`src/rtl/parity_pkg.sv`:
```
// Shared definitions for the parity stage: mode encodings, the check-result
// record and the parity helper used by every parity_calc instance.
package parity_pkg;

   // Parity mode encodings as seen on odd_mode.
   localparam logic PAR_EVEN = 1'b0;
   localparam logic PAR_ODD  = 1'b1;

   // Widest payload the helper accepts; narrower payloads are zero-extended,
   // which leaves the XOR-reduce unchanged.
   localparam int PAR_MAX_W = 256;

   // Registered check result reported alongside chk_data.
   typedef struct packed {
      logic done;
      logic err;
   } chk_status_t;

   // Parity bit that makes the total ones count even (mode 0) or odd (mode 1).
   function automatic logic parity_of(input logic [PAR_MAX_W-1:0] data,
                                      input logic                 odd_mode);
      return (^data) ^ odd_mode;
   endfunction

endpackage

```
`src/rtl/parity_calc.sv`:
```
// Combinational parity bit for a DATA_W-bit payload under the selected mode.
module parity_calc
   import parity_pkg::*;
#(
   parameter int DATA_W = 5
) (
   input  logic [DATA_W-1:0] data,
   input  logic              odd_mode,
   output logic              p
);

   logic [PAR_MAX_W-1:0] data_ext_s;

   // Zero-extend the payload and apply the shared parity helper.
   always_comb begin
      data_ext_s             = {PAR_MAX_W{1'b0}};
      data_ext_s[DATA_W-1:0] = data;
      p                      = parity_of(data_ext_s, odd_mode);
   end

endmodule

```
`src/rtl/parity_engine.sv`:
```
// Parity generator/checker for DATA_W-bit words with even/odd selection.
// Transmit: one-deep valid/ready output register appending parity in bit 0.
// Receive: one-cycle check pulse with payload and mismatch flag.
// Build option PARITY_ERR_CNT_EN: when defined, a sticky error flag and a
// saturating CNT_W-bit mismatch counter (cleared by err_clr) are implemented;
// otherwise both outputs are tied low and err_clr is ignored.
module parity_engine
   import parity_pkg::*;
#(
   parameter int DATA_W = 5,
   parameter int CNT_W  = 8
) (
   input  logic              clk,
   input  logic              n_rst,
   input  logic              odd_mode,
   // transmit side
   input  logic              gen_valid,
   output logic              gen_ready,
   input  logic [DATA_W-1:0] gen_data,
   output logic              out_valid,
   input  logic              out_ready,
   output logic [DATA_W:0]   out_word,
   // receive side
   input  logic              chk_valid,
   input  logic [DATA_W:0]   chk_word,
   output logic              chk_done,
   output logic              chk_err,
   output logic [DATA_W-1:0] chk_data,
   // error bookkeeping
   input  logic              err_clr,
   output logic              err_sticky,
   output logic [CNT_W-1:0]  err_cnt
);

   // ------------------------------------------------------------------
   // Transmit path
   // ------------------------------------------------------------------
   logic              gen_p_s;
   logic              gen_accept_s;
   logic              out_valid_r;
   logic [DATA_W:0]   out_word_r;

   parity_calc #(
      .DATA_W   (DATA_W)
   ) u_gen_calc (
      .data     (gen_data),
      .odd_mode (odd_mode),
      .p        (gen_p_s)
   );

   // The output register can take a new word when empty or draining this cycle.
   assign gen_ready    = !out_valid_r || out_ready;
   assign gen_accept_s = gen_valid && gen_ready;

   // Output register: capture on accept, empty on drain, otherwise hold stable.
   always_ff @(posedge clk or negedge n_rst) begin
      if (!n_rst) begin
         out_valid_r <= 1'b0;
         out_word_r  <= {(DATA_W+1){1'b0}};
      end else if (gen_accept_s) begin
         out_valid_r <= 1'b1;
         out_word_r  <= {gen_data, gen_p_s};
      end else if (out_ready) begin
         out_valid_r <= 1'b0;
         out_word_r  <= out_word_r;
      end else begin
         out_valid_r <= out_valid_r;
         out_word_r  <= out_word_r;
      end
   end

   assign out_valid = out_valid_r;
   assign out_word  = out_word_r;

   // ------------------------------------------------------------------
   // Receive path
   // ------------------------------------------------------------------
   logic              chk_p_s;
   logic              mismatch_s;
   logic              chk_bad_s;
   chk_status_t       chk_status_r;
   logic [DATA_W-1:0] chk_data_r;

   parity_calc #(
      .DATA_W   (DATA_W)
   ) u_chk_calc (
      .data     (chk_word[DATA_W:1]),
      .odd_mode (odd_mode),
      .p        (chk_p_s)
   );

   assign mismatch_s = (chk_p_s != chk_word[0]);
   assign chk_bad_s  = chk_valid && mismatch_s;

   // Check result register: one-cycle pulse per received word, payload held.
   always_ff @(posedge clk or negedge n_rst) begin
      if (!n_rst) begin
         chk_status_r <= '{done: 1'b0, err: 1'b0};
         chk_data_r   <= {DATA_W{1'b0}};
      end else if (chk_valid) begin
         chk_status_r <= '{done: 1'b1, err: mismatch_s};
         chk_data_r   <= chk_word[DATA_W:1];
      end else begin
         chk_status_r <= '{done: 1'b0, err: 1'b0};
         chk_data_r   <= chk_data_r;
      end
   end

   assign chk_done = chk_status_r.done;
   assign chk_err  = chk_status_r.err;
   assign chk_data = chk_data_r;

   // ------------------------------------------------------------------
   // Error bookkeeping
   // ------------------------------------------------------------------
`ifdef PARITY_ERR_CNT_EN
   logic              err_sticky_r;
   logic              err_sticky_nxt_s;
   logic [CNT_W-1:0]  err_cnt_r;
   logic [CNT_W-1:0]  err_cnt_nxt_s;

   // Next error state: clear has priority, counter saturates at all-ones.
   always_comb begin
      err_sticky_nxt_s = err_sticky_r;
      err_cnt_nxt_s    = err_cnt_r;
      if (err_clr) begin
         err_sticky_nxt_s = 1'b0;
         err_cnt_nxt_s    = {CNT_W{1'b0}};
      end else if (chk_bad_s) begin
         err_sticky_nxt_s = 1'b1;
         if (err_cnt_r != {CNT_W{1'b1}}) begin
            err_cnt_nxt_s = err_cnt_r + CNT_W'(1'b1);
         end else begin
            err_cnt_nxt_s = err_cnt_r;
         end
      end else begin
         err_sticky_nxt_s = err_sticky_r;
         err_cnt_nxt_s    = err_cnt_r;
      end
   end

   // Error state registers, updated on the same edge as the check result.
   always_ff @(posedge clk or negedge n_rst) begin
      if (!n_rst) begin
         err_sticky_r <= 1'b0;
         err_cnt_r    <= {CNT_W{1'b0}};
      end else begin
         err_sticky_r <= err_sticky_nxt_s;
         err_cnt_r    <= err_cnt_nxt_s;
      end
   end

   assign err_sticky = err_sticky_r;
   assign err_cnt    = err_cnt_r;
`else
   logic unused_err_s;

   // Bookkeeping is not built: inputs only feed a sink, outputs read zero.
   assign unused_err_s = err_clr ^ chk_bad_s;
   assign err_sticky   = 1'b0;
   assign err_cnt      = {CNT_W{1'b0}};
`endif

endmodule

```
`config.mk`:
```
export PLATFORM = ihp-sg13g2
export DESIGN_NAME = parity_engine
export DESIGN_NICKNAME = d
export VERILOG_FILES = /design/src/rtl/parity_pkg.sv /design/src/rtl/parity_calc.sv /design/src/rtl/parity_engine.sv
export SDC_FILE = /design/constraint.sdc
export NUM_CORES = 1
export LEC_CHECK = 0
export ABC_AREA = 1
export BUFFER_PORTS_ARGS = -buffer_cell sg13g2_buf_4
export CAP_MARGIN = 15
export CORE_AREA = 35 35 98 101
export DETAILED_ROUTE_END_ITERATION = 10
export DIE_AREA = 0 0 133 136
export GPL_TIMING_DRIVEN = 0
export HOLD_SLACK_MARGIN = 0.02
export SETUP_SLACK_MARGIN = 0.02
export SYNTH_ARGS = -nofsm -noshare
export SYNTH_HDL_FRONTEND = slang
export SYNTH_SLANG_ARGS = --single-unit
```
`constraint.sdc`:
```
create_clock -name clk -period 0.8 [get_ports clk]
set_input_delay 0.04 -clock clk [delete_from_list [all_inputs] [get_ports clk]]
set_output_delay 0.04 -clock clk [all_outputs]
set_load 0.005 [all_outputs]
```
### Yosys cells after proc, flatten, opt, wreduce, memory -nomap -nowiden

Index checks and enable logic that the tools add are counted.

* bits in registers: 14
* latch bits: 0
* bits in writable memories: 0
* bits in read-only memories: 0
* input bits: 18
* output and inout port bits: 24
* logic and storage cells: 17
* memories kept: 0

* $add $sub $neg: 0
* multiply operators: 0
* div/mod/pow operators: 0
* order comparisons: 0
* equal/unequal tests: 1
* shift-type cells: 0
* multiplexer cells: 3
* bitwise gates (word level): 2
* reductions and logical operators: 6

Operator list (count)
* parity 256 bit: 2
* 2-to-1 mux 1 bit: 2
* 2-to-1 mux 2 bit: 1
* nonzero test 2 bit: 1
* XOR 1 bit: 2
* logical AND 1 bit: 1
* logical NOT 1 bit: 1
* logical OR 1 bit: 1
* != test 1 bit: 1

### Longest topological paths before layout

Gate-level depths: netlist of run 1.

* depth after elaboration: 4
* gate-level depth with buffers: 6
* depth with buffers taken out: 6

### By module

From an unflattened synthesis of run 1, not the netlist that was laid out.

* cell total of the unflattened synthesis: 79
* area, all modules: 1306.4 um2

Modules (own cells, without submodules)
* parity_engine: instances 1, cells each 55, area an instance 1059.6 um2, seq. area each 685.8 um2
* parity_calc: instances 2, cells each 12, area an instance 123.4 um2, seq. area each 0.0 um2

### Least setup slack after synthesis of run 1

OpenSTA, ideal clock, no wires.

* kind: reg2reg
* from: register out_valid_r (netlist: out_valid)
* to: register out_word_r[1] (netlist: out_word[1])
* setup time: 122 ps
* data arrival time: 497 ps
* required time: 678 ps
* setup slack: 181 ps
* cell stages (with the launch flop): 4
* buffers on the path: 0
* period minus slack after synthesis: 619 ps
* cells stage by stage: dfrbpq_1 nand2b_2 nand2_2 mux2_1

* cells in the longest elaborated chain, start to end: 3

RTL lines
* start, declared: line parity_engine.sv:40 `logic out_valid_r;`
* start signal, assigned: line parity_engine.sv:67 `out_valid_r <= out_valid_r;`
* logical NOT 1 bit: line parity_engine.sv:52 `assign gen_ready = !out_valid_r || out_ready;`
* logical OR 1 bit: line parity_engine.sv:52
* net gen_ready: line parity_engine.sv:18 `output logic gen_ready,`
* logical AND 1 bit: line parity_engine.sv:53 `assign gen_accept_s = gen_valid && gen_ready;`
* end signal, assigned: line parity_engine.sv:59 `out_word_r <= {(DATA_W+1){1'b0}};`
* end signal, assigned: line parity_engine.sv:62 `out_word_r <= {gen_data, gen_p_s};`
* end signal, assigned: line parity_engine.sv:65 `out_word_r <= out_word_r;`
* end, declared: line parity_engine.sv:41 `logic [DATA_W:0] out_word_r;`

The timed path passes the listed nets, and every way through them passes these cells.
A chain may end at the register's enable or synchronous reset.

### Worst setup path after layout of run 1

* from: register out_valid_r (netlist: out_valid)
* to: register out_word_r[5] (netlist: out_word[5])

* cells in the longest elaborated chain, start to end: 3

RTL lines (line)
* logical NOT 1 bit: parity_engine.sv:52
* logical OR 1 bit: parity_engine.sv:52
* logical AND 1 bit: parity_engine.sv:53

No other way between the ends.

==> results of run 1 <==
-- registers in the layout, indices dropped and copies added (netlist names) --
register,flops
out_word,6
chk_data,5
chk_err,1
chk_done,1
out_valid,1
-- cells in the final DEF, fill, tap and decap left out --
cell / instances
nand3_1: 2
inv_1: 1
nand2_1: 6
xor2_1: 4
nor2b_1: 1
nand2_2: 1
buf_4: 31
tielo: 9
xnor2_1: 7
dfrbpq_1: 14
dlygate4sd3_1: 1
nand2b_2: 1
nand2b_1: 1
buf_2: 3
mux2_1: 10
buf_1: 11
-- stage by stage --
step | cells | area (µm²) | hold WS (ps)
floorplan | 66 | 1270 | 72.2
global placement | 97 | 1720 | 168
CTS | 103 | 1780 | 46.7
global route | 103 | 1780 | 40.6
finish | 103 | 1780 | 57.1
detailed placement | 99 | 1730 | 169
-- cells in the mapped netlist --
cell | number | area [µm²]
buf_1 | 9 | 65.3
dfrbpq_1 | 14 | 686
inv_1 | 1 | 5.44
mux2_1 | 10 | 181
nand2_1 | 6 | 43.5
nand2_2 | 1 | 10.9
nand2b_1 | 1 | 9.07
nand2b_2 | 1 | 14.5
nand3_1 | 2 | 18.1
nor2b_1 | 1 | 9.07
tielo | 1 | 7.26
xnor2_1 | 7 | 102
xor2_1 | 4 | 58.1
-- power breakdown --
group	internal (W)	switching, W
sequential	0.00103	0.0000292
combinational	0.000208	0.000112
clock	0.0000756	0.000134
-- final cells by class --
type | count | area share (%)
timing repair buffer | 34 | 27.1
tie | 9 | 3.68
buffer | 9 | 3.68
inverter | 1 | 0.306
sequential | 14 | 38.6
multi-input combinational | 33 | 25.1
clock buffer | 3 | 1.53
-- worst paths after layout --
kind / to / slack, ps / cells after the start
max: out_word[5] / 110 / 3
max in group asynchronous: chk_done / 490 / 2
min in group asynchronous: out_word[0] / 240 / 2
min: out_word[4] / 60 / 2
min reg2reg: out_word[0] / 310 / 2
max reg2reg: out_word[5] / 110 / 3
-- cell families after synthesis --
group                  after synthesis  synth area share, %
XOR/XNOR                            11                 13.2
multiplexers                        10                 15.0
other                                1                0.600
flip-flops                          14                 56.7
buffers and inverters               10                 5.85
AND/OR/NAND/NOR                     12                 8.70
-- per-layer routing --
metal / global-route usage (%) / wire length [µm] / vias to the layer above
Metal1: - / - / 272
Metal2: 4.41 / 1380 / 185
Metal3: 5.10 / 1780 / 0
Metal4: 0 / 0 / 0
Metal5: 0 / 0 / -
==> results.toml, run 1 <==
[status]
run_status = "completed"

[logic_synthesis]
ys_ff_latch = 14
syn_area_mm2 = 0.00121
synth_area_per_cell_um2 = 20.9
synth.distinct_cells = 13
yosysSeqAreaShare_pct = 56.7
synth-warning-count = 1
syn_inst = 58

[clock_network]
cts_resized = 0
cts_tree = "built"
clk_path_buf_depth = 2
cts_made_buffers = 3
clock-sinks = 14
cts_hold_repair.buffers = 1
cts_setup_buffers = 0
worstSkewPairLatency_ps = 170
cts.clk_slew.worst_paths_ps = 80
htreeDepth = 1
root_buffer = "buf_2"

[setup_path]
cp-end-kind = "flip-flop"
criticalPathCategory = "flip-flop to flip-flop"
worstPathMaxFanout = 8
path_delay_family = "flip-flops"
crit_chain = "nand2b_2 -> nand2_2 -> mux2_1"
start_kind = "flip-flop"
arrival_ps = 750
cp.buffers_inverters = 0
worst_ep_required_time_ps = 860
cpPeakStageDelay_ps = 220
critPathSlowestCell = "dfrbpq_1"
r2r-start = "out_valid"
crit_start = "out_valid"

[sta]
clock_skew_ps = 4.56
setup_viol = 0
fin_tns_setup_ps = 0
worstMarginPinSlew_ps = 219
period_share_pct = 85.9
rsz0062_at_grt = "no"
finalHoldViolCount = 0
finalCriticalPeriod_ps = 688
fin_ws_ps = 112
relSlewSlack_pct = 91.3
slew_violations = 0
max_freq_mhz = 1450
drv_fanout = 0

[pwr]
p_leak_nw = 140
powerDensity_mw_per_mm2 = 895
ir_worst_vdd_v = 0.00290
finalPower_w = 0.00159

[finish]
nets = 123
layout-drive-gt1-share_pct = 35.0
multi_input_area_um2 = 446
n_antenna_cell = 0
syn_to_final_growth_pct = 46.8
final_util_pct = 46.7
ff_latch_area_um2 = 686
fill_cells = 224

[grt]
grt.total_usage_pct = 2.41
antenna_found_initial = 0
grt_pass1_vias = 541
overflow = 0
grt_max_degree = 9
grt_pass1_wl_um = 4290

[place]
dp_hpwl_um = 2870
pre_cts_ws_ps = 121
port_buffers = 31
gp_congestion = 0.522

[flow_run]
cap_violations = 0

[route]
vias = 457
route.detailed.drc = 0
ant_nets = 0
first_pass_iters = 3
wirelength_um = 3170
drtIter0Drc = 18
avgViaCountPerCell = 4.44
wl_per_cell_um = 30.7

[die]
coreArea_mm2 = 0.00380
tapCellCount = 0
rows = 16
die_h_um = 136
io_pins = 42
die_x_um = 133
die-area_mm2 = 0.0181
initial_core_util_pct = 31.8

[hold_path]
min_from = "gen_data[3]"
hp-class = "primary input to flip-flop"
No activity file was read; power rests on OpenSTA's default activity.
==> run 2: changes to the inputs <==
--- a/config.mk
+++ b/config.mk
@@ -12,7 +12,7 @@
 export DETAILED_ROUTE_END_ITERATION = 10
 export DIE_AREA = 0 0 133 136
 export GPL_TIMING_DRIVEN = 0
-export HOLD_SLACK_MARGIN = 0.02
+export HOLD_SLACK_MARGIN = 0.15
 export SETUP_SLACK_MARGIN = 0.02
 export SYNTH_ARGS = -nofsm -noshare
 export SYNTH_HDL_FRONTEND = slang
==> constraint.sdc (replaced) <==
create_clock -name clk -period 0.85 [get_ports clk]
set_input_delay 0.0425 -clock clk [delete_from_list [all_inputs] [get_ports clk]]
set_output_delay 0.0425 -clock clk [all_outputs]
set_load 0.005 [all_outputs]
==> run 2 against run 1 <==
  * Worst setup slack worse by 81 ps
  * Hold slack better by 140 ps
  * Wire length is 3.7% higher
  * Register-to-register slack better by 50 ps
  * Clock-buffer cell count stayed put
  * Die area stayed put
  * Cell area is 8.7% higher
  * Non-clock buffer count is 10 higher
  * Sequential power is 6% lower
  * Sequential share of layout area is 3.1 points lower
  * Global-route usage is 0.055 points higher
  * Largest cell class is now non-clock buffers
  * Largest power group unchanged
  * Highest routed layer unchanged
==> results.toml, run 2 (synthesis gave the netlist of run 1 again) <==
[status]
run_status = "completed"

[sta]
clock_skew_ps = 5.03
max_freq_mhz = 1220
fin_tns_setup_ps = 0
relSlewSlack_pct = 91.2
period_share_pct = 96.3
drv_fanout = 0
finalCriticalPeriod_ps = 818
setup_viol = 0
finalHoldViolCount = 0
rsz0062_at_grt = "yes"
slew_violations = 0
worstMarginPinSlew_ps = 220

[hold_path]
hp-class = "primary input to flip-flop"
min_path_cells = 5

[pwr]
powerDensity_mw_per_mm2 = 790
ir_worst_vdd_v = 0.00288
p_leak_nw = 134

[finish]
final_common_cell = "buf_4"
nets = 133
layout-drive-gt1-share_pct = 27.4
syn_to_final_growth_pct = 59.5
n_antenna_cell = 0
largest_register_ffs = 6
final_cell_mix = "26 x buf_4, 14 x dfrbpq_1, 14 x dlygate4sd3_1"
final_util_pct = 50.8

[route]
wl_per_cell_um = 29.1
ant_nets = 0
top_layer_used = "Metal3"
drtIter0Drc = 17
wl_metal2_um = 1490
wl_metal4_um = 0
first_pass_iters = 3
wirelength_um = 3280
route.metal3.wl_um = 1790
route.detailed.drc = 0
avgViaCountPerCell = 4.39
vias = 496

[die]
coreArea_mm2 = 0.00380
die_h_um = 136
rows = 16
io_pins = 42
initial_core_util_pct = 31.8
die-area_mm2 = 0.0181
tapCellCount = 0
die_x_um = 133

[grt]
grt.total_usage_pct = 2.46
grt_max_degree = 9
grt_pass1_wl_um = 4480
antenna_found_initial = 0
grt_pass1_vias = 583
overflow = 0

[setup_path]
arrival_ps = 880
worstPathMaxFanout = 8
cp-end-kind = "flip-flop"
worst_ep_required_time_ps = 910
criticalPathCategory = "primary input to flip-flop"
start_kind = "primary input"
ff2ff_path_depth = 3

[clock_network]
clock-sinks = 14
cts.clk_slew.worst_paths_ps = 80
cts_resized = 0
htreeDepth = 1
cts_made_buffers = 3
clk_path_buf_depth = 2
root_buffer = "buf_2"
cts_tree = "built"
worstSkewPairLatency_ps = 170

[flow_run]
cap_violations = 0

[place]
port_buffers = 31
gp_congestion = 0.522
dp_hpwl_um = 2870
[run 2: repair_timing]
action                                  CTS  global route
endpoints found under the hold margin    13             0
hold buffers                             14             0
setup buffers                             0             2
endpoints found under the setup margin    0             4
[run 2: report_power, final]
group / internal, W / switching (W)
sequential: 0.000970 / 0.0000270
clock: 0.0000711 / 0.000125
combinational: 0.000219 / 0.000112
total: 0.00126 / 0.000264
[run 2: final timing paths]
check,slack [ps],startpoint,end
max,30,out_ready,out_word[5]
min,200,odd_mode,out_word[0]
max reg2reg,160,out_valid,out_word[5]
min reg2reg,310,out_word[0],out_word[0]
max in group asynchronous,540,n_rst,chk_data[4]
min in group asynchronous,250,n_rst,out_word[0]
[run 2: per-stage QoR]
stage | cell area, µm² | worst slack, ps | power (W) | hold WS [ps] | instances
floorplan | 1270 | 231 | 0.00112 | 74.7 | 66
global placement | 1720 | 186 | 0.00131 | 171 | 97
detailed placement | 1730 | 171 | 0.00132 | 171 | 99
CTS | 1990 | 37.8 | 0.00155 | 187 | 116
global route | 1930 | 9.49 | 0.00159 | 220 | 113
finish | 1930 | 31.8 | 0.00153 | 196 | 113
[run 2: layer usage]
metal | global-route usage (%) | vias up
Metal2 | 4.79 | 203
Metal4 | 0 | 0
Metal3 | 5.00 | 0
Metal1 | - | 293
Metal5 | 0 | -
[run 2: area by class of cell]
| type | count | area, µm² |
|---|---|---|
| fillers | 212 | 1870 |
| flip-flops and latches | 14 | 686 |
| repair buffers | 44 | 635 |
| multi-input cells | 33 | 446 |
| plain buffers | 9 | 65.3 |
| tie cells | 9 | 65.3 |
| clock buffers | 3 | 27.2 |
| inverters | 1 | 5.44 |
[run 2: worst max-delay path, stage by stage]
cell and delay (ps):
buf_4 50, dlygate4sd3_1 370, nand2b_2 130, nand2_2 110
mux2_1 180
